Note: the PDK is modified. The flow below ran on IHP SG13G2 with a modified .lib file, in which the cells' delays, pin capacitances and power were randomly rescaled. The results are therefore not those of the original IHP SG13G2. The other PDK files (.lef, .gds, wire RC) are unchanged.

## src/rtl/pwm_pkg.sv

```systemverilog
// Shared definitions for the RGB PWM driver and its helpers.
// Channel indices match the bit order of the rgb output and the duty_in fields.
package pwm_pkg;

    localparam int R_DEFAULT = 8;

    localparam int CH_RED   = 0;
    localparam int CH_BLUE  = 1;
    localparam int CH_GREEN = 2;

    typedef enum logic [2:0] {
        IDLE,
        SCALE0,
        SCALE1,
        SCALE2,
        ARMED
    } drv_state_t;

endpackage

```

## src/rtl/pwm_prescaler.sv

```systemverilog
// Tick generator: one tick every dvsr+1 clock cycles.
// Also used by the sequencer's gradient timer.
module pwm_prescaler #(
    parameter int DVSR_W = 32
) (
    input  logic              clk,
    input  logic              reset,
    input  logic [DVSR_W-1:0] dvsr,
    output logic              tick
);

    logic [DVSR_W-1:0] tick_cnt;

    // Use >= rather than == so that lowering dvsr below the running count
    // ticks at once, instead of wrapping through the whole counter range.
    assign tick = (tick_cnt >= dvsr);

    always_ff @(posedge clk or posedge reset) begin
        if (reset) begin
            tick_cnt <= '0;
        end else if (tick) begin
            tick_cnt <= '0;
        end else begin
            tick_cnt <= tick_cnt + DVSR_W'(1);
        end
    end

endmodule

```

## src/rtl/rgb_pwm_driver.sv

```systemverilog
// Three-channel PWM driver: accepts a duty triple, scales it by brightness,
// and swaps it in only at a period boundary so that no pulse is ever split.
module rgb_pwm_driver
    import pwm_pkg::*;
#(
    parameter int R      = R_DEFAULT,
    parameter int DVSR_W = 32
) (
    input  logic              clk,
    input  logic              reset,
    input  logic [DVSR_W-1:0] dvsr,
    input  logic [R-1:0]      brightness,
    input  logic [3*(R+1)-1:0] duty_in,
    input  logic              duty_valid,
    output logic              duty_ready,
    output logic              commit,
    output logic [2:0]        rgb
);

    localparam logic [R:0]   DUTY_MAX = {1'b1, {R{1'b0}}};
    localparam logic [R-1:0] CNT_MAX  = '1;

    drv_state_t state, state_next;

    logic [R:0]     stage  [3];
    logic [R:0]     shadow [3];
    logic [R:0]     active [3];
    logic [R-1:0]   bright_q;
    logic [R-1:0]   pwm_cnt;
    logic           tick;
    logic           boundary;
    logic           accept;

    logic [R:0]     mul_in;
    logic [R:0]     gain;
    logic [2*R:0]   product;
    logic [R:0]     scaled;
    logic [R-1:0]   product_frac_unused;

    function automatic logic [R:0] clamp_duty(input logic [R:0] d);
        return (d > DUTY_MAX) ? DUTY_MAX : d;
    endfunction

    pwm_prescaler #(
        .DVSR_W (DVSR_W)
    ) u_prescaler (
        .clk   (clk),
        .reset (reset),
        .dvsr  (dvsr),
        .tick  (tick)
    );

    assign boundary = tick && (pwm_cnt == CNT_MAX);
    assign accept   = duty_valid && duty_ready;

    always_ff @(posedge clk or posedge reset) begin
        if (reset) begin
            state <= IDLE;
        end else begin
            state <= state_next;
        end
    end

    always_comb begin
        state_next = state;
        case (state)
            IDLE:    if (accept) state_next = SCALE0;
            SCALE0:  state_next = SCALE1;
            SCALE1:  state_next = SCALE2;
            SCALE2:  state_next = ARMED;
            ARMED:   if (boundary) state_next = IDLE;
            default: state_next = IDLE;
        endcase
    end

    always_comb begin
        duty_ready = (state == IDLE);
        commit     = (state == ARMED) && boundary;
    end

    // One multiplier shared across the three SCALE states; gain is brightness+1
    // so full brightness passes a duty of 2**R through unchanged.
    always_comb begin
        mul_in = stage[CH_RED];
        case (state)
            SCALE1:  mul_in = stage[CH_BLUE];
            SCALE2:  mul_in = stage[CH_GREEN];
            default: mul_in = stage[CH_RED];
        endcase
    end

    assign gain    = {1'b0, bright_q} + (R+1)'(1);
    assign product = (2*R+1)'(mul_in) * (2*R+1)'(gain);
    assign {scaled, product_frac_unused} = product;

    always_ff @(posedge clk or posedge reset) begin
        if (reset) begin
            for (int ch = 0; ch < 3; ch++) begin
                stage[ch]  <= '0;
                shadow[ch] <= '0;
            end
            bright_q <= '0;
        end else begin
            if (accept) begin
                for (int ch = 0; ch < 3; ch++) begin
                    stage[ch] <= clamp_duty(duty_in[ch*(R+1) +: (R+1)]);
                end
                bright_q <= brightness;
            end
            case (state)
                SCALE0:  shadow[CH_RED]   <= scaled;
                SCALE1:  shadow[CH_BLUE]  <= scaled;
                SCALE2:  shadow[CH_GREEN] <= scaled;
                default: ;
            endcase
        end
    end

    // Active duties change on the same edge that wraps pwm_cnt to 0.
    always_ff @(posedge clk or posedge reset) begin
        if (reset) begin
            for (int ch = 0; ch < 3; ch++) begin
                active[ch] <= '0;
            end
        end else if (commit) begin
            for (int ch = 0; ch < 3; ch++) begin
                active[ch] <= shadow[ch];
            end
        end
    end

    always_ff @(posedge clk or posedge reset) begin
        if (reset) begin
            pwm_cnt <= '0;
            rgb     <= 3'b000;
        end else begin
            if (tick) begin
                pwm_cnt <= pwm_cnt + R'(1);
            end
            for (int ch = 0; ch < 3; ch++) begin
                rgb[ch] <= ({1'b0, pwm_cnt} < active[ch]);
            end
        end
    end

endmodule
```

## config.mk

```make
export PLATFORM = ihp-sg13g2
export DESIGN_NAME = rgb_pwm_driver
export DESIGN_NICKNAME = d
export VERILOG_FILES = /design/src/rtl/pwm_pkg.sv /design/src/rtl/pwm_prescaler.sv /design/src/rtl/rgb_pwm_driver.sv
export SDC_FILE = /design/constraint.sdc
export NUM_CORES = 1
export LEC_CHECK = 0
export BUFFER_PORTS_ARGS = -buffer_cell sg13g2_buf_4
export CORE_MARGIN = 20
export CORE_UTILIZATION = 30
export CTS_CLUSTER_DIAMETER = 80
export DETAILED_ROUTE_END_ITERATION = 10
export GPL_TIMING_DRIVEN = 0
export LIB_FILES = /design/modified/sg13g2_stdcell_typ_1p20V_25C.lib
export SYNTH_ARGS = -nofsm -noshare
export SYNTH_HDL_FRONTEND = slang
export SYNTH_HIERARCHICAL = 1
export SYNTH_SLANG_ARGS = --single-unit
```

## constraint.sdc

```tcl
create_clock -name clk -period 7 [get_ports clk]
set_input_delay 0.35 -clock clk [delete_from_list [all_inputs] [get_ports clk]]
set_output_delay 0.35 -clock clk [all_outputs]
set_load 0.01 [all_outputs]
```

## ihp-sg13g2_excerpts/config.mk

```make
# From ihp-sg13g2/config.mk (excerpt)
# The design's config.mk overrides what is set with ?=.
export DONT_USE_CELLS += \
sg13g2_lgcp_1 \
sg13g2_sighold \
sg13g2_slgcp_1 \
sg13g2_dfrbp_2
export CORE_MARGIN ?= 17.5
export PLACE_DENSITY ?= 0.65
export MIN_ROUTING_LAYER    ?= Metal2
export MAX_ROUTING_LAYER    ?= Metal5
```

## ihp-sg13g2_excerpts/tech.lef

```lef
# From ihp-sg13g2/lef/sg13g2_tech.lef (excerpt)
LAYER Metal2
  TYPE ROUTING ;
  DIRECTION VERTICAL ;
  PITCH 0.48 ;
  WIDTH 0.20 ;
END Metal2
LAYER Metal3
  TYPE ROUTING ;
  DIRECTION HORIZONTAL ;
  PITCH 0.42 ;
  WIDTH 0.20 ;
END Metal3
LAYER Metal4
  TYPE ROUTING ;
  DIRECTION VERTICAL ;
  PITCH 0.48 ;
  WIDTH 0.20 ;
END Metal4
LAYER Metal5
  TYPE ROUTING ;
  DIRECTION HORIZONTAL ;
  PITCH 0.42 ;
  WIDTH 0.20 ;
END Metal5
# From ihp-sg13g2/lef/sg13g2_stdcell.lef (excerpt)
SITE CoreSite
  CLASS CORE ;
  SIZE 0.48 BY 3.78 ;
END CoreSite
```

## ihp-sg13g2_excerpts/setRC.tcl

```tcl
# From ihp-sg13g2/setRC.tcl (excerpt)
# Resistance in kohm and capacitance in pF, per um of wire. Final timing uses extracted values instead.
set_layer_rc -layer Metal2 -resistance 2.53519E-03 -capacitance 1.69121E-04
set_layer_rc -layer Metal3 -resistance 1.54329E-03 -capacitance 1.82832E-04
set_layer_rc -layer Metal4 -resistance 6.31424E-04 -capacitance 1.66454E-04
set_layer_rc -layer Metal5 -resistance 6.84051E-04 -capacitance 8.57431E-05
set_wire_rc -signal -resistance 2.07259E-03 -capacitance 1.73072E-04
set_wire_rc -clock -resistance 2.48603E-03 -capacitance 1.44812E-04
```

## ihp-sg13g2_excerpts/modified/cells.lib

```liberty
/* modified .lib: these are not the original PDK's values */
/* Excerpt of the modified library that the flow read. It holds, for a selection of cell families,
   the type with the most total area after synthesis of run 1. Some cells of the worst setup path
   after layout of run 1 are included. Some of that path's arcs have their delay table, with only
   the index points near the path's slews and loads. Where several tables fit an arc's edges, the
   slowest sets its delay; tables that set no delay on this path are left out. Further tables are
   examples, with their first few index points only. Everything else is left out. */
/* /design/modified/sg13g2_stdcell_typ_1p20V_25C.lib (modified) */
library (sg13g2_stdcell_typ_1p20V_25C) {
  delay_model : table_lookup;
  capacitive_load_unit (1,pf);
  leakage_power_unit : "1pW";
  time_unit : "1ns";
  voltage_unit : "1V";
  nom_voltage : 1.2;
  power_lut_template (POWER_7x7ds1) {
    variable_1 : input_transition_time;
    variable_2 : total_output_net_capacitance;
  }
  lu_table_template (TIMING_DELAY_7x7ds1) {
    variable_1 : input_net_transition;
    variable_2 : total_output_net_capacitance;
  }
  power_lut_template (passive_POWER_7x1ds1) {
    variable_1 : input_transition_time;
  }
  cell (sg13g2_a21oi_1) {
    area : 9.072;
    cell_leakage_power : 322.825;
    pin (Y) {
      direction : "output";
      function : "!((A1*A2)+B1)";
      timing () {
        related_pin : "A1";
        timing_sense : negative_unate;
        timing_type : combinational;
        cell_rise (TIMING_DELAY_7x7ds1) {
          index_1 ("0.0966, 0.174");
          index_2 ("0.001, 0.0234");
          values ( \
            "0.083545, 0.242836", \
            "0.0997471, 0.27422" \
          );
        }
      }
    }
    pin (A1) {
      direction : "input";
      capacitance : 0.00319476;
    }
    pin (A2) {
      direction : "input";
      capacitance : 0.00323246;
    }
    pin (B1) {
      direction : "input";
      capacitance : 0.00305099;
    }
  }
  cell (sg13g2_and2_1) {
    area : 9.072;
    cell_leakage_power : 353.658;
    pin (X) {
      direction : "output";
      function : "(A*B)";
    }
    pin (A) {
      direction : "input";
      capacitance : 0.00302565;
    }
    pin (B) {
      direction : "input";
      capacitance : 0.00301798;
    }
  }
  cell (sg13g2_and3_2) {
    area : 12.7008;
    pin (X) {
      direction : "output";
      function : "(A*B*C)";
      timing () {
        related_pin : "A";
        timing_sense : positive_unate;
        timing_type : combinational;
        cell_fall (TIMING_DELAY_7x7ds1) {
          index_1 ("0.174, 0.3294");
          index_2 ("0.001, 0.0468, 0.078");
          values ( \
            "0.115248, 0.172537, 0.202254", \
            "0.147945, 0.209317, 0.239077" \
          );
        }
      }
    }
    pin (A) {
      direction : "input";
      capacitance : 0.00303981;
    }
    pin (B) {
      direction : "input";
      capacitance : 0.00300351;
    }
    pin (C) {
      direction : "input";
      capacitance : 0.00300813;
    }
  }
  cell (sg13g2_buf_1) {
    area : 7.2576;
    cell_leakage_power : 182.023;
    pin (X) {
      direction : "output";
      function : "A";
    }
    pin (A) {
      direction : "input";
      capacitance : 0.0028066;
    }
  }
  cell (sg13g2_buf_8) {
    area : 23.5872;
    pin (X) {
      direction : "output";
      function : "A";
      timing () {
        related_pin : "A";
        timing_sense : positive_unate;
        timing_type : combinational;
        cell_rise (TIMING_DELAY_7x7ds1) {
          index_1 ("0.174, 0.3294");
          index_2 ("0.001, 0.1872");
          values ( \
            "0.170317, 0.279729", \
            "0.221535, 0.337373" \
          );
        }
      }
    }
    pin (A) {
      direction : "input";
      capacitance : 0.0106216;
    }
  }
  cell (sg13g2_dfrbpq_1) {
    area : 48.9888;
    cell_leakage_power : 684.091;
    pin (Q) {
      direction : "output";
      function : "IQ";
      timing () {
        related_pin : "CLK";
        timing_sense : non_unate;
        timing_type : rising_edge;
        cell_rise (TIMING_DELAY_7x7ds1) {
          index_1 ("0.0186, 0.0966, 0.174");
          index_2 ("0.0234, 0.039");
          values ( \
            "0.186107, 0.222492", \
            "0.21815, 0.254633", \
            "0.23961, 0.276084" \
          );
        }
      }
    }
    pin (CLK) {
      direction : "input";
      capacitance : 0.00315744;
      internal_power () {
        rise_power (passive_POWER_7x1ds1) {
          index_1 ("0.0186, 0.0966");
          values ( \
            "0.0101631, 0.00980766" \
          );
        }
      }
    }
    pin (D) {
      direction : "input";
      capacitance : 0.00161837;
    }
    pin (RESET_B) {
      direction : "input";
      capacitance : 0.00579879;
    }
    ff (IQ,IQN) {
      clear : "RESET_B'";
      clocked_on : "CLK";
      next_state : "D";
    }
  }
  cell (sg13g2_inv_1) {
    area : 5.4432;
    cell_leakage_power : 146.797;
    pin (Y) {
      direction : "output";
      function : "!(A)";
      timing () {
        related_pin : "A";
        timing_sense : negative_unate;
        timing_type : combinational;
        cell_rise (TIMING_DELAY_7x7ds1) {
          index_1 ("0.0186, 0.0966, 0.174");
          index_2 ("0.001, 0.0234");
          values ( \
            "0.0306414, 0.126496", \
            "0.0593518, 0.189795", \
            "0.0736944, 0.239935" \
          );
        }
      }
    }
    pin (A) {
      direction : "input";
      capacitance : 0.0029248;
    }
  }
  cell (sg13g2_mux2_1) {
    area : 18.144;
    cell_leakage_power : 640.481;
    pin (X) {
      direction : "output";
      function : "(!S*A0)+(S*A1)";
      timing () {
        related_pin : "A1";
        timing_sense : positive_unate;
        timing_type : combinational;
        cell_rise (TIMING_DELAY_7x7ds1) {
          index_1 ("0.174, 0.3294");
          index_2 ("0.001, 0.0234");
          values ( \
            "0.149572, 0.239317", \
            "0.185772, 0.281809" \
          );
        }
      }
      internal_power () {
        related_pin : "S";
        rise_power (POWER_7x7ds1) {
          index_1 ("0.0186, 0.0966, 0.174");
          index_2 ("0.001, 0.0234");
          values ( \
            "0.0087137, 0.00907908", \
            "0.00862601, 0.00897286", \
            "0.00859606, 0.00887494" \
          );
        }
      }
    }
    pin (A0) {
      direction : "input";
      capacitance : 0.00247469;
    }
    pin (A1) {
      direction : "input";
      capacitance : 0.0025673;
    }
    pin (S) {
      direction : "input";
      capacitance : 0.00449478;
    }
  }
  cell (sg13g2_nand2_1) {
    area : 7.2576;
    cell_leakage_power : 108.057;
    pin (Y) {
      direction : "output";
      function : "!(A*B)";
    }
    pin (A) {
      direction : "input";
      capacitance : 0.00354969;
    }
    pin (B) {
      direction : "input";
      capacitance : 0.00366309;
    }
  }
  cell (sg13g2_nand4_1) {
    area : 10.8864;
    pin (Y) {
      direction : "output";
      function : "!(A*B*C*D)";
      timing () {
        related_pin : "B";
        timing_sense : negative_unate;
        timing_type : combinational;
        cell_fall (TIMING_DELAY_7x7ds1) {
          index_1 ("0.174, 0.3294");
          index_2 ("0.001, 0.0234");
          values ( \
            "0.121313, 0.327175", \
            "0.149276, 0.385169" \
          );
        }
      }
    }
    pin (A) {
      direction : "input";
      capacitance : 0.00353137;
    }
    pin (B) {
      direction : "input";
      capacitance : 0.00370272;
    }
    pin (C) {
      direction : "input";
      capacitance : 0.00372576;
    }
    pin (D) {
      direction : "input";
      capacitance : 0.00368919;
    }
  }
  cell (sg13g2_nor2_1) {
    area : 7.2576;
    cell_leakage_power : 242.966;
    pin (Y) {
      direction : "output";
      function : "!(A+B)";
    }
    pin (A) {
      direction : "input";
      capacitance : 0.00322312;
    }
    pin (B) {
      direction : "input";
      capacitance : 0.0030942;
    }
  }
  cell (sg13g2_nor2b_1) {
    area : 9.072;
    pin (Y) {
      direction : "output";
      function : "!(A+!B_N)";
      timing () {
        related_pin : "B_N";
        timing_sense : positive_unate;
        timing_type : combinational;
        cell_rise (TIMING_DELAY_7x7ds1) {
          index_1 ("0.0186, 0.0966");
          index_2 ("0.001, 0.0234");
          values ( \
            "0.0934578, 0.264159", \
            "0.137058, 0.308081" \
          );
        }
      }
    }
    pin (A) {
      direction : "input";
      capacitance : 0.00309889;
    }
    pin (B_N) {
      direction : "input";
      capacitance : 0.00240189;
    }
  }
  cell (sg13g2_o21ai_1) {
    area : 9.072;
    cell_leakage_power : 271.01;
    pin (Y) {
      direction : "output";
      function : "!((A1+A2)*B1)";
      timing () {
        related_pin : "A1";
        timing_sense : negative_unate;
        timing_type : combinational;
        cell_rise (TIMING_DELAY_7x7ds1) {
          index_1 ("0.0186, 0.0966, 0.174");
          index_2 ("0.001, 0.0234");
          values ( \
            "0.102936, 0.344386", \
            "0.146836, 0.394289", \
            "0.175381, 0.436998" \
          );
        }
      }
      internal_power () {
        related_pin : "B1";
        rise_power (POWER_7x7ds1) {
          index_1 ("0.0186, 0.0966, 0.174");
          index_2 ("0.001, 0.0234");
          values ( \
            "0.00136365, 0.00177718", \
            "0.00124016, 0.00158713", \
            "0.00135955, 0.00147065" \
          );
        }
      }
    }
    pin (A1) {
      direction : "input";
      capacitance : 0.0032704;
    }
    pin (A2) {
      direction : "input";
      capacitance : 0.00324038;
    }
    pin (B1) {
      direction : "input";
      capacitance : 0.00311334;
    }
  }
  cell (sg13g2_or3_1) {
    area : 12.7008;
    cell_leakage_power : 292.615;
    pin (X) {
      direction : "output";
      function : "(A+B+C)";
      timing () {
        related_pin : "B";
        timing_sense : positive_unate;
        timing_type : combinational;
        cell_fall (TIMING_DELAY_7x7ds1) {
          index_1 ("0.0966, 0.174");
          index_2 ("0.001, 0.0234");
          values ( \
            "0.171899, 0.25468", \
            "0.194886, 0.279407" \
          );
        }
      }
    }
    pin (A) {
      direction : "input";
      capacitance : 0.00254235;
    }
    pin (B) {
      direction : "input";
      capacitance : 0.00247708;
    }
    pin (C) {
      direction : "input";
      capacitance : 0.00235502;
    }
  }
  cell (sg13g2_xnor2_1) {
    area : 14.5152;
    cell_leakage_power : 278.517;
    pin (Y) {
      direction : "output";
      function : "!(A^B)";
    }
    pin (A) {
      direction : "input";
      capacitance : 0.0047223;
    }
    pin (B) {
      direction : "input";
      capacitance : 0.00427418;
    }
  }
  cell (sg13g2_xor2_1) {
    area : 14.5152;
    pin (X) {
      direction : "output";
      function : "(A^B)";
      timing () {
        related_pin : "B";
        timing_sense : positive_unate;
        timing_type : combinational;
        when : "!A";
        cell_rise (TIMING_DELAY_7x7ds1) {
          index_1 ("0.0966, 0.174");
          index_2 ("0.001, 0.0234");
          values ( \
            "0.146523, 0.326834", \
            "0.175906, 0.356322" \
          );
        }
      }
    }
    pin (A) {
      direction : "input";
      capacitance : 0.00482603;
    }
    pin (B) {
      direction : "input";
      capacitance : 0.00431391;
    }
  }
}
```

Results with the modified .lib:
# [Cells and area after synthesis of run 1, for the excerpt's cell types]
[synth_cells_by_type] cell_type="dfrbpq_1" n=135 area_um2=6613.5
[synth_cells_by_type] cell_type="o21ai_1" n=161 area_um2=1460.6
[synth_cells_by_type] cell_type="mux2_1" n=77 area_um2=1397.1
[synth_cells_by_type] cell_type="nand2_1" n=173 area_um2=1255.6
[synth_cells_by_type] cell_type="xnor2_1" n=82 area_um2=1190.2
[synth_cells_by_type] cell_type="a21oi_1" n=101 area_um2=916.3
[synth_cells_by_type] cell_type="nor2_1" n=95 area_um2=689.5
[synth_cells_by_type] cell_type="buf_1" n=83 area_um2=602.4
[synth_cells_by_type] cell_type="xor2_1" n=31 area_um2=450.0
[synth_cells_by_type] cell_type="and2_1" n=45 area_um2=408.2
[synth_cells_by_type] cell_type="inv_1" n=62 area_um2=337.5
[synth_cells_by_type] cell_type="nand4_1" n=30 area_um2=326.6
[synth_cells_by_type] cell_type="nor2b_1" n=32 area_um2=290.3
[synth_cells_by_type] cell_type="or3_1" n=12 area_um2=152.4
[synth_cells_by_type] cell_type="buf_8" n=4 area_um2=94.3
[synth_cells_by_type] cell_type="and3_2" n=1 area_um2=12.7
[synth_cells_by_type] cell_type="types not in the excerpt (17)" n=376 area_um2=4072.0
[synth_cells_by_type] cell_type="all cells" n=1500 area_um2=20269.2

# [Slew, load and delay along the final worst setup path of run 1]
# Loads are pin plus wire capacitance. Wire resistance can move a delay away from a plain table lookup.
[layout_launch] kind="register to register" launch_clock_arrival_ns=0.6166
[layout_arcs] cell_type="dfrbpq_1" arc="CLK -> Q" edge_in_out="rise -> rise" input_wire_delay_ns=0.0000 input_transition_ns=0.0408 load_pF=0.0259 arc_delay_ns=0.2008
[layout_arcs] cell_type="nor2b_1" arc="B_N -> Y" edge_in_out="rise -> rise" input_wire_delay_ns=0.0005 input_transition_ns=0.0932 load_pF=0.0052 arc_delay_ns=0.1668
[layout_arcs] cell_type="buf_4" arc="A -> X" edge_in_out="rise -> rise" input_wire_delay_ns=0.0000 input_transition_ns=0.0959 load_pF=0.0119 arc_delay_ns=0.1746
[layout_arcs] cell_type="buf_1" arc="A -> X" edge_in_out="rise -> rise" input_wire_delay_ns=0.0001 input_transition_ns=0.0463 load_pF=0.0530 arc_delay_ns=0.3014
[layout_arcs] cell_type="buf_8" arc="A -> X" edge_in_out="rise -> rise" input_wire_delay_ns=0.0011 input_transition_ns=0.3170 load_pF=0.0113 arc_delay_ns=0.2238
[layout_arcs] cell_type="buf_1" arc="A -> X" edge_in_out="rise -> rise" input_wire_delay_ns=0.0000 input_transition_ns=0.0487 load_pF=0.0462 arc_delay_ns=0.2762
[layout_arcs] cell_type="mux2_1" arc="S -> X" edge_in_out="rise -> rise" input_wire_delay_ns=0.0004 input_transition_ns=0.2780 load_pF=0.0116 arc_delay_ns=0.2254
[layout_arcs] cell_type="buf_2" arc="A -> X" edge_in_out="rise -> rise" input_wire_delay_ns=0.0001 input_transition_ns=0.0744 load_pF=0.0196 arc_delay_ns=0.1606
[layout_arcs] cell_type="buf_1" arc="A -> X" edge_in_out="rise -> rise" input_wire_delay_ns=0.0002 input_transition_ns=0.0737 load_pF=0.0473 arc_delay_ns=0.2960
[layout_arcs] cell_type="buf_2" arc="A -> X" edge_in_out="rise -> rise" input_wire_delay_ns=0.0005 input_transition_ns=0.2842 load_pF=0.0163 arc_delay_ns=0.2418
[layout_arcs] cell_type="buf_1" arc="A -> X" edge_in_out="rise -> rise" input_wire_delay_ns=0.0002 input_transition_ns=0.0755 load_pF=0.0524 arc_delay_ns=0.3171
[layout_arcs] cell_type="buf_2" arc="A -> X" edge_in_out="rise -> rise" input_wire_delay_ns=0.0019 input_transition_ns=0.3135 load_pF=0.0248 arc_delay_ns=0.2717
[layout_arcs] cell_type="[3 not listed]"
[layout_arcs] cell_type="buf_1" arc="A -> X" edge_in_out="rise -> rise" input_wire_delay_ns=0.0000 input_transition_ns=0.0431 load_pF=0.0212 arc_delay_ns=0.1721
[layout_arcs] cell_type="a221oi_1" arc="A1 -> Y" edge_in_out="rise -> fall" input_wire_delay_ns=0.0002 input_transition_ns=0.1351 load_pF=0.0070 arc_delay_ns=0.1492
[layout_arcs] cell_type="or3_1" arc="B -> X" edge_in_out="fall -> fall" input_wire_delay_ns=0.0001 input_transition_ns=0.1188 load_pF=0.0084 arc_delay_ns=0.2058
[layout_arcs] cell_type="a221oi_1" arc="B2 -> Y" edge_in_out="fall -> rise" input_wire_delay_ns=0.0001 input_transition_ns=0.0542 load_pF=0.0054 arc_delay_ns=0.1836
[layout_arcs] cell_type="a221oi_1" arc="B1 -> Y" edge_in_out="rise -> fall" input_wire_delay_ns=0.0001 input_transition_ns=0.1591 load_pF=0.0090 arc_delay_ns=0.1567
[layout_arcs] cell_type="a21oi_1" arc="A1 -> Y" edge_in_out="fall -> rise" input_wire_delay_ns=0.0001 input_transition_ns=0.1244 load_pF=0.0166 arc_delay_ns=0.2034
[layout_arcs] cell_type="nand4_1" arc="B -> Y" edge_in_out="rise -> fall" input_wire_delay_ns=0.0006 input_transition_ns=0.1879 load_pF=0.0226 arc_delay_ns=0.3249
[layout_arcs] cell_type="and3_2" arc="A -> X" edge_in_out="fall -> fall" input_wire_delay_ns=0.0006 input_transition_ns=0.2968 load_pF=0.0122 arc_delay_ns=0.1559
[layout_arcs] cell_type="a21o_1" arc="A1 -> X" edge_in_out="fall -> fall" input_wire_delay_ns=0.0001 input_transition_ns=0.0362 load_pF=0.0159 arc_delay_ns=0.1624
[layout_arcs] cell_type="a221oi_1" arc="B2 -> Y" edge_in_out="fall -> rise" input_wire_delay_ns=0.0001 input_transition_ns=0.0750 load_pF=0.0065 arc_delay_ns=0.2044
[layout_arcs] cell_type="xor2_1" arc="B -> X" edge_in_out="rise -> rise" input_wire_delay_ns=0.0001 input_transition_ns=0.1706 load_pF=0.0159 arc_delay_ns=0.2942
[layout_arcs] cell_type="mux2_1" arc="A1 -> X" edge_in_out="rise -> rise" input_wire_delay_ns=0.0001 input_transition_ns=0.2429 load_pF=0.0056 arc_delay_ns=0.1846
[layout_capture] arrival_time_ns=6.5257 required_ns=7.5061 setup_slack_ns=0.9803

Results with the modified .lib:
==> metrics, run 1 <==
final global-route overflow total=0; violated checks=max-fanout violations; crit path buf inv count=11; largest net degree at the start of global routing=17; DRT Pass-1 Iters=5; number of global-route vias before repair=11580; Synth cell types=33; Hold Fails Final Rpt=0; residual DRC count=0; Synth Net Count=around 1600; Clk pin slew, worst setup/hold paths=0.04 ns; CP startpoint kind=register; ys flop type=dfrbpq_1; post-layout min period=6.020 ns; Slew Limit Fails=0; I/O pin total=75; Core ar.=around 67000 um^2; ratio of cells with drive above 1 in the final layout=0.09435; Via Count=11780; total track usage=0.06901; slowest cell on the critical path=buf_1; Worst Path Required=7.51 ns; Tcrit/Tclk final=0.8600; PortBufs=between 70 and 80; Peak Freq=166.1 MHz; Seq/Total Area, Yosys=0.3263; Mapped Cells=1500; CP Class=register to register; Min Hold Slack=0.2097 ns; CTS Buf Count=49; later-pin clock latency in the skew report=0.63 ns; setup TNS=0 ns; Well Taps=0; delay of the slowest critical-path stage=0.32 ns; PD cells=226.5 nW/um^2; fin cells=1770; Crit. End Element=register; Post-Syn Area=20270 um^2; dpl hpwl=37810 um; Die W=299.9 um; Root Driver=buf_8; Final Instance Area=24230 um^2; Worst Skew=0.02043 ns; drt via density=approximately 6.7; Slew headroom=0.7632; Worst path top cell family by delay=buffers and inverters; Starting DRT DRC Count=between 800 and 900; VDD IR max=4.656 mV; diode count=0; full die area=around 90000 um^2; max-fanout violation count=1; GPL Wtd Cong=0.5289; row cnt=68; Clock Path Buffers=3; nets=between 1500 and 2000; post-CTS sizing=0; Starting Density=0.3037; initial antenna violation count=0; MaxCap Viol Count=0; remaining antenna violation count=0; final setup vio count=0; CP Max Fanout=8; drt wl/cell=27.00 um; CTS sink cnt=135; YS warnings=4; transition time of the tightest slew-check pin=0.5937 ns; CP Data Arrival Time=6.53 ns; Die H=299.9 um; Tightest Hold Check Type=input pin to asynchronous set/reset pin; Area Overhead vs Synth=19.55%; syn_area_per_cell=13.51 um^2; first-pass GRT wire length=74950 um; final WL=47790 um; outcome=complete, but fails checks; CTS tree=done; Layout Utilization=0.3631; RSZ-0062 raised after global routing=false; post-placement cell count=around 1700; crit-path most repeated cell=buf_1; instance area at placement=around 22000 um^2; Yosys reg bits=135; P_leak=7522 nW; H-tree levels=5
==> cell usage in the layout, fill, tap and decap left out, types with 36 or more instances in the layout <==
cell type,Yosys,layout
inv_1,62,62
nor2_1,95,95
o21ai_1,161,161
buf_8,4,37
nand2b_1,70,70
nand3_1,66,66
buf_4,3,74
dlygate4sd3_1,0,36
mux2_1,77,77
dfrbpq_1,135,135
a21oi_1,101,101
and2_1,45,45
nand2_1,173,173
a221oi_1,39,39
buf_1,83,190
xnor2_1,82,82
==> cells in the mapped netlist (30+ instances only) <==
library cell  instances  area share
nand2b_1             70       0.031
nand4_1              30       0.016
o21ai_1             161       0.072
xnor2_1              82       0.059
nor2b_1              32       0.014
inv_1                62       0.017
mux2_1               77       0.069
nor3_1               35       0.016
buf_1                83       0.030
dfrbpq_1            135        0.33
a22oi_1              35       0.019
a21oi_1             101       0.045
xor2_1               31       0.022
and2_1               45       0.020
nand2_1             173       0.062
nor2_1               95       0.034
nand3_1              66       0.030
a221oi_1             39       0.028
==> cell type report <==
cell class | instances | area [um^2]
fillers | 4254 | 42520
repair buffers | 214 | 2395
clock buffers | 56 | 1568
flip-flops and latches | 135 | 6613
multi-input cells | 1188 | 12350
plain buffers | 115 | 967.1
inverters | 62 | 337.5
==> path summary, 6_finish.rpt <==
kind | start | endpoint | slack [ns] | cells past startpoint
hold reg to reg | stage[2] | stage[2] | 0.28 | 2
setup reg to reg | state[1] | shadow[23] | 0.98 | 26
max in group asynchronous | reset | bright_q[3] | 5.45 | 6
setup / recovery | state[1] | shadow[23] | 0.98 | 26
min in group clk | stage[2] | stage[2] | 0.28 | 2
hold / removal | reset | u_prescaler/tick_cnt[27] | 0.21 | 3
==> cell families after synthesis <==
kind of cell    count (synthesis)  share of synthesized area
flops                         135                     0.3263
buf+inv                       177                    0.06436
simple gates                  635                     0.2786
compound gates                363                     0.1809
xor+xnor                      113                    0.08092
mux                            77                    0.06893
==> metrics by stage <==
stage          setup WS [ns]  power, W
2_1_floorplan          3.145  0.003792
3_3_place_gp           1.820  0.004411
3_5_place_dp           1.013  0.004569
4_1_cts               0.9709  0.005460
5_1_grt               0.3499  0.005892
6_report              0.9803  0.005488
==> repair_timing <==
item / CTS / global route
hold buffers: 35 / 1
endpoints found under the hold margin: 35 / 1
setup buffers: 0 / 0
==> sequential cells by signal (all words and copies together), names as in the netlist <==
register,cells
active,27
rgb,3
pwm_cnt,8
stage,27
u_prescaler/tick_cnt,32
state,3
bright_q,8
shadow,27
==> metal layers <==
layer / vias to the layer above / track usage / routed length [um]
Metal2: 5396 / 0.1675 / 22790
Metal5: - / 0.0006121 / 215
Metal1: 5876 / - / -
Metal4: 16 / 0.001863 / 3234
Metal3: 491 / 0.1117 / 21550
==> power by group <==
part | internal [W] | switching (W)
clock network | 0.000522 | 0.000345
logic | 0.00133 | 0.00197
registers | 0.00121 | 0.0000941
total | 0.00307 | 0.00241
==> worst min-delay path: cells and delay by family <==
kind                   cells  cell delay, ns
buffers and inverters      3            0.35
Power figures use the tool's default switching activity.
==> inputs of run 2 (changes only) <==
- SYNTH_HIERARCHICAL: 1 -> default
Results with the modified .lib:
==> run 2 against run 1 <==
Compared with the run above:
- the run still ends with max-fanout violations unresolved
- critical endpoint is now commit
- die area decreased by 1.5%
- non-clock buffer count decreased by 39
- core utilization increased by 0.070 points
==> metrics, run 2 <==
outcome=complete, but fails checks; violated checks=max-fanout violations; ranking of synthesized cells by area=dfrbpq_1 33%, mux2_1 8.7%, xnor2_1 6.1%, o21ai_1 6.0%, nand2_1 5.7%; PortBufs=71 (unchanged); post-layout min period=5.727 ns (-0.2927 ns); # Post-CTS Setup Buffers=0 (unchanged); total track usage=0.06389 (-0.005126); drt wl/cell=25.69 um (-4.9%); CP startpoint kind=register; CP Class=register to primary output; Peak Freq=174.6 MHz (+5.1%); CTS sink cnt=135 (unchanged); CP Data Arrival Time=5.38 ns (-1.15 ns); Tightest Hold Check Type=input pin to register; Area Overhead vs Synth=18.97%; post-placement cell count=1587 (-5.4%); number of global-route vias before repair=10840 (-6.5%); Starting DRT DRC Count=681 (-23%); drt via density=6.456 (-3.0%); Clock Path Buffers=3 (unchanged); dpl hpwl=33970 um (-10%); final setup vio count=0 (unchanged); H-tree levels=5 (unchanged); row cnt=67 (-1.5%); FF-to-FF Start=state[1]; max-fanout violation count=1 (unchanged); Die W=297.7 um (-0.75%); CTS tree=done; count leader, synth=nand2_1; Critical Path Sink=commit; Hold Fails Final Rpt=0 (unchanged); reg2reg end=shadow[17]; Synth Net Count=1502 (-4.3%); Yosys reg bits=135 (unchanged); Root Driver=buf_8; GPL Wtd Cong=0.5241 (-0.91%); Seq/Total Area, Yosys=0.3320 (+0.005705); MaxCap Viol Count=0 (unchanged); Via Count=10830 (-8.0%); Worst Path Required=6.65 ns (-0.86 ns); flop2flop setup slack=1.29 ns (+0.31 ns); fin cells=1678 (-5.2%); YS warnings=1 (-3); RSZ-0062 raised after global routing=false; Well Taps=0 (unchanged); Clk pin slew, worst setup/hold paths=0.04 ns (about the same); Slew headroom=0.7557 (-0.007568); transition time of the tightest slew-check pin=0.6127 ns (+0.01898 ns); Starting Density=0.3057 (+0.002061); Post-Syn Area=19920 um^2 (-1.7%); post-CTS sizing=0 (unchanged); diode count=0 (unchanged); later-pin clock latency in the skew report=0.63 ns (about the same); I/O pin total=75 (unchanged); Die H=297.7 um (-0.75%); CP Max Fanout=8 (unchanged); FILL cells=4127 (-3.0%); hold_buf cts=35 (unchanged); ys flop type=dfrbpq_1; CTS Buf Count=49 (unchanged); Slew Limit Fails=0 (unchanged); syn_area_per_cell=13.91 um^2 (+2.9%); Worst Skew=0.01883 ns (-0.001606 ns); ratio of cells with drive above 1 in the final layout=0.1061 (+0.01173); full die area=88620 um^2 (-1.5%); Tcrit/Tclk final=0.8181 (-0.04182); Core ar.=65160 um^2 (-2.4%); crit path from=u_prescaler.tick_cnt[18]; final global-route overflow total=0 (unchanged); most instantiated cells after synthesis=157 x nand2_1, 135 x dfrbpq_1, 131 x o21ai_1; nets=1743 (-5.0%); Mapped Cells=1432 (-4.5%); DRT Pass-1 Iters=5 (unchanged); remaining antenna violation count=0 (unchanged); Synth cell types=35 (+6.1%); first-pass GRT wire length=69060 um (-7.9%); Yosys top cell area share=0.3320 (+0.005705); initial antenna violation count=0 (unchanged); FF-to-FF path depth=27 (+3.8%); Min Hold Slack=0.05529 ns (-0.1544 ns); largest net degree at the start of global routing=17 (unchanged); max reg flops=32 (unchanged); final WL=43100 um (-9.8%); area leader, netlist=dfrbpq_1; commonest cells after routing, fill and taps aside=157 x nand2_1, 141 x buf_1, 135 x dfrbpq_1; Crit. End Element=primary output; residual DRC count=0 (unchanged); Top reg by flops=u_prescaler.tick_cnt; Layout Utilization=0.3638 (+0.0006970); commonest non-fill, non-tap cell in the layout=nand2_1; setup TNS=0 ns (unchanged)
[run 2: final cells by class]
type | count | area (um^2) | share of cell area
repair buffers | 190 | 2212 | 0.09332
plain buffers | 100 | 943.5 | 0.03981
flip-flops and latches | 135 | 6613 | 0.2790
multi-input cells | 1132 | 12010 | 0.5067
clock buffers | 56 | 1568 | 0.06614
inverters | 65 | 355.6 | 0.01500
[run 2: metrics by stage]
stage,area [um^2],setup slack [ns]
after CTS,23700,1.251
after global routing,23700,0.7338
after floorplan,19920,2.693
after global placement,20950,1.245
after detailed placement,21560,1.324
final,23700,1.273
[run 2: cells by family (layout without fill, tap and decap cells)]
| kind of cell | Yosys count | after routing | synth area share |
|---|---|---|---|
| and+or+nand+nor | 604 | 604 | 0.2617 |
| buffers and inverters | 165 | 411 | 0.06521 |
| muxes | 100 | 100 | 0.09509 |
| AOI/OAI and AO/OA | 319 | 319 | 0.1666 |
| xor gates and xnor gates | 109 | 109 | 0.07942 |
| DFF | 135 | 135 | 0.3320 |
[run 2: worst min-delay path by stage]
stage | startpoint | to | slack [ns] | cells past startpoint
floorplan | active[17] | rgb[1] | 0.24 | 1
global placement | active[8] | rgb[2] | 0.25 | 1
detailed placement | active[8] | rgb[2] | 0.25 | 1
CTS | duty_in[8] | stage[26] | 0.02 | 2
global route | duty_in[8] | stage[26] | 0.03 | 2
finish | duty_in[8] | stage[26] | 0.06 | 2
[run 2: worst max-delay path, cell delays in order, from the launching register on]
cell	delay [ns]
dfrbpq_1	0.18
xor2_1	0.15
nor3_1	0.29
a22oi_1	0.19
o21ai_1	0.19
a21oi_1	0.14
o21ai_1	0.18
a21oi_1	0.11
o21ai_1	0.27
nor2_1	0.12
o21ai_1	0.27
nand4_1	0.18
nand3_1	0.09
buf_2	0.20
nand2_1	0.13
nor3_1	0.39
nand4_1	0.39
nor3_1	0.23
buf_2	0.23
buf_1	0.41
buf_8	0.26
buf_4	0.15
[run 2: metal layers]
metal,track usage,routed length [um],up-vias
Metal1,-,-,5533
Metal2,0.1530,20910,4924
Metal3,0.1046,19680,366
Metal4,0.002845,2410,10
Metal5,0.0002312,102,-
Power of run 2 is not shown: default switching activity piles up to over one toggle a cycle in this logic, so the estimate is an artifact.
==> inputs of run 3 (changes only) <==
- ABC_AREA: default -> 1
- clock period: 7 -> 4.6 ns (I/O delays scaled with it)
Results with the modified .lib:
==> run 3 against run 2 <==
Compared with the run above:
- via count shrank 18%
- register-to-register slack worse by 0.89 ns
- die area shrank 12%
- synthesized cell count is 8.0% lower
- worst setup slack lost 0.88 ns
- design area shrank 11%
- critical path depth grew 17
- core utilization up 1.2 points
- the run still ends with max-fanout violations unresolved
- first-iteration DRC count decreased by 25%
- worst hold slack improved by 0.087 ns
- non-clock buffer count decreased by 71
- largest cell class unchanged
==> metrics, run 3 <==
Tightest Hold Check Type=input pin to register; Starting Density=0.3074 (+0.001643); transition time of the tightest slew-check pin=0.6474 ns (+0.03470 ns); Yosys top cell area share=0.3841 (+0.05208); violated checks=max-fanout violations; Area Overhead vs Synth=22.40%; ranking of synthesized cells by area=dfrbpq_1 38%, nand2_1 10%, nand3_1 6.5%, inv_1 5.0%, nor2_1 4.8%; Worst path top cell family by delay=simple AND/OR/NAND/NOR gates; full die area=78170 um^2 (-12%); outcome=complete, but fails checks; Clock Path Buffers=3 (unchanged); initial antenna violation count=0 (unchanged); DRT Pass-1 Iters=5 (unchanged); YS warnings=1 (unchanged); Top reg by flops=u_prescaler.tick_cnt; reg2reg end=shadow[17]; crit-path most repeated cell=nand2_2; Crit. End Element=register; diode count=0 (unchanged); Well Taps=0 (unchanged); count leader, synth=nand2_1; max-fanout violation count=1 (unchanged); post-layout min period=4.203 ns; Mapped Cells=1318 (-8.0%); FF-to-FF path depth=38 (+41%); Seq/Total Area, Yosys=0.3841 (+0.05208); Starting DRT DRC Count=511 (-25%); CP startpoint kind=register; CP Class=register to register; CP Data Arrival Time=4.72 ns (-0.66 ns); drt via density=5.762 (-11%); Overall Power=0.003243 W; most instantiated cells after synthesis=242 x nand2_1, 157 x inv_1, 135 x dfrbpq_1; Worst Skew=0.01118 ns (-0.007644 ns); Synth cell types=38 (+8.6%); first-pass GRT wire length=55080 um (-20%); nets=1616 (-7.3%); MaxCap Viol Count=0 (unchanged); H-tree levels=5 (unchanged); crit path buf inv count=10 (+5); Hold Fails Final Rpt=0 (unchanged); commonest cells after routing, fill and taps aside=239 x nand2_1, 156 x inv_1, 135 x dfrbpq_1; Metal4 usage=0.001765 (-0.001080); final WL=34310 um (-20%); Peak Freq=237.9 MHz; Yosys reg bits=135 (unchanged); Worst Path Required=5.12 ns (-1.53 ns); Via Count=8937 (-18%); flop2flop setup slack=0.40 ns (-0.89 ns); syn_area_per_cell=13.07 um^2 (-6.1%); CTS sink cnt=135 (unchanged); ys flop type=dfrbpq_1; Die H=279.6 um (-6.1%); VDD IR max=roughly 2.3 mV; FF-to-FF Start=state[1]; CTS tree=done; CP Max Fanout=8 (unchanged); crit path from=state[1]; total track usage=0.05794 (-0.005952); CTS Buf Count=49 (unchanged); Tcrit/Tclk final=0.9137; Metal2 usage=0.1472 (-0.005752); Slew headroom=0.7418 (-0.01384); drt wl/cell=22.12 um (-14%); final global-route overflow total=0 (unchanged); commonest non-fill, non-tap cell in the layout=nand2_1; later-pin clock latency in the skew report=0.62 ns (about the same); remaining antenna violation count=0 (unchanged); final setup vio count=0 (unchanged); Core ar.=56020 um^2 (-14%); number of global-route vias before repair=8977 (-17%); I/O pin total=75 (unchanged); largest net degree at the start of global routing=17 (unchanged); Die W=279.6 um (-6.1%); Clk pin slew, worst setup/hold paths=0.04 ns (about the same); routing usage on Metal3=0.08888 (-0.01570); Post-Syn Area=17220 um^2 (-14%); Synth Net Count=1388 (-7.6%); delay of the slowest critical-path stage=0.20 ns (-0.21 ns); row cnt=62 (-7.5%); Root Driver=buf_8; GRT Max-Usage Layer=Metal2; GPL Wtd Cong=0.4791 (-8.6%); P_leak=6191 nW; dpl hpwl=27080 um (-20%); PD cells=153.8 nW/um^2; slowest cell on the critical path=buf_4; max reg flops=32 (unchanged); residual DRC count=0 (unchanged); ratio of cells with drive above 1 in the final layout=0.1721 (+0.06607); Layout Utilization=0.3762 (+0.01250); Slew Limit Fails=0 (unchanged); Critical Path Sink=shadow[17]; area leader, netlist=dfrbpq_1; PortBufs=74 (+4.2%); Crit path depth=38 (+81%)
run 3: cell count changes in the layout (fill, tap and decap cells not counted), sizes merged, moves of 11 or more:
cell / delta
a221oi: -35
inv: +106
nand3: +65
or2: -19
mux2: -85
nand2b: -38
xnor2: -39
buf: -72
o21ai: -89
nand4: -13
and4: -11
and2: +13
nand2: +133
run 3: kinds of logic after synthesis:
logic type	count (synthesis)	share of synthesized area
flip-flops	135	0.3841
AO/OA/AOI/OAI	180	0.1054
buffers and inverters	213	0.09220
multiplexers	11	0.01159
XOR/XNOR	68	0.05732
AND/OR/NAND/NOR	711	0.3494
run 3: area by class of cell:
cell class	instances	area, um^2
inverter	171	997.9
fill	3563	34940
clock buffer	56	1568
buffer	41	586.1
sequential	135	6613
multi-input combinational	970	9041
timing repair buffer	178	2272
run 3: per-stage QoR:
| step | hold slack (ns) | cells | worst slack [ns] | area, um^2 | TNS [ns] |
|---|---|---|---|---|---|
| after floorplan | 0.2351 | 1318 | 0.4130 | 17220 | 0 |
| after global placement | 0.2509 | 1392 | -1.009 | 18290 | -126.28 |
| after detailed placement | 0.2551 | 1455 | -0.4521 | 18750 | -5.176 |
| after CTS | 0.1092 | 1547 | 0.003021 | 20920 | 0 |
| after global routing | 0.1374 | 1551 | -0.007625 | 21080 | -0.007625 |
| final | 0.1420 | 1551 | 0.3972 | 21080 | 0 |
run 3: how the worst min path moves through the flow:
stage                                          to  cells past startpoint                    start
after global placement    u_prescaler.tick_cnt[0]                      1  u_prescaler.tick_cnt[0]
after detailed placement  u_prescaler.tick_cnt[0]                      1  u_prescaler.tick_cnt[0]
final                                   stage[26]                      4               duty_in[8]
after CTS                               stage[26]                      4               duty_in[8]
after floorplan           u_prescaler.tick_cnt[0]                      1  u_prescaler.tick_cnt[0]
after global routing                    stage[17]                      4              duty_in[17]
run 3: per-layer routing:
layer	wire (um)	part of all wire	vias up
Metal3	14380	0.42	169
Metal1	-	-	4809
Metal2	18860	0.55	3957
Metal5	8	0.00023	-
Metal4	1067	0.031	2
run 3: repair_timing:
item	CTS	global route
pin swaps	0	14
hold buffers	36	0
hold endpoints to repair	33	0
setup buffers	0	5
gates resized for setup	8	32
cloned	0	0
setup endpoints to repair	19	16
run 3: tightest hold or removal path, stage by stage:
cell and delay (ns):
buf_4 0.10, nor2_1 0.06, buf_1 0.23, a21oi_1 0.08
run 3: power by group:
group	internal (W)	switching (W)
Combinational	0.000156	0.000191
Clock	0.000793	0.000503
Sequential	0.00154	0.0000548
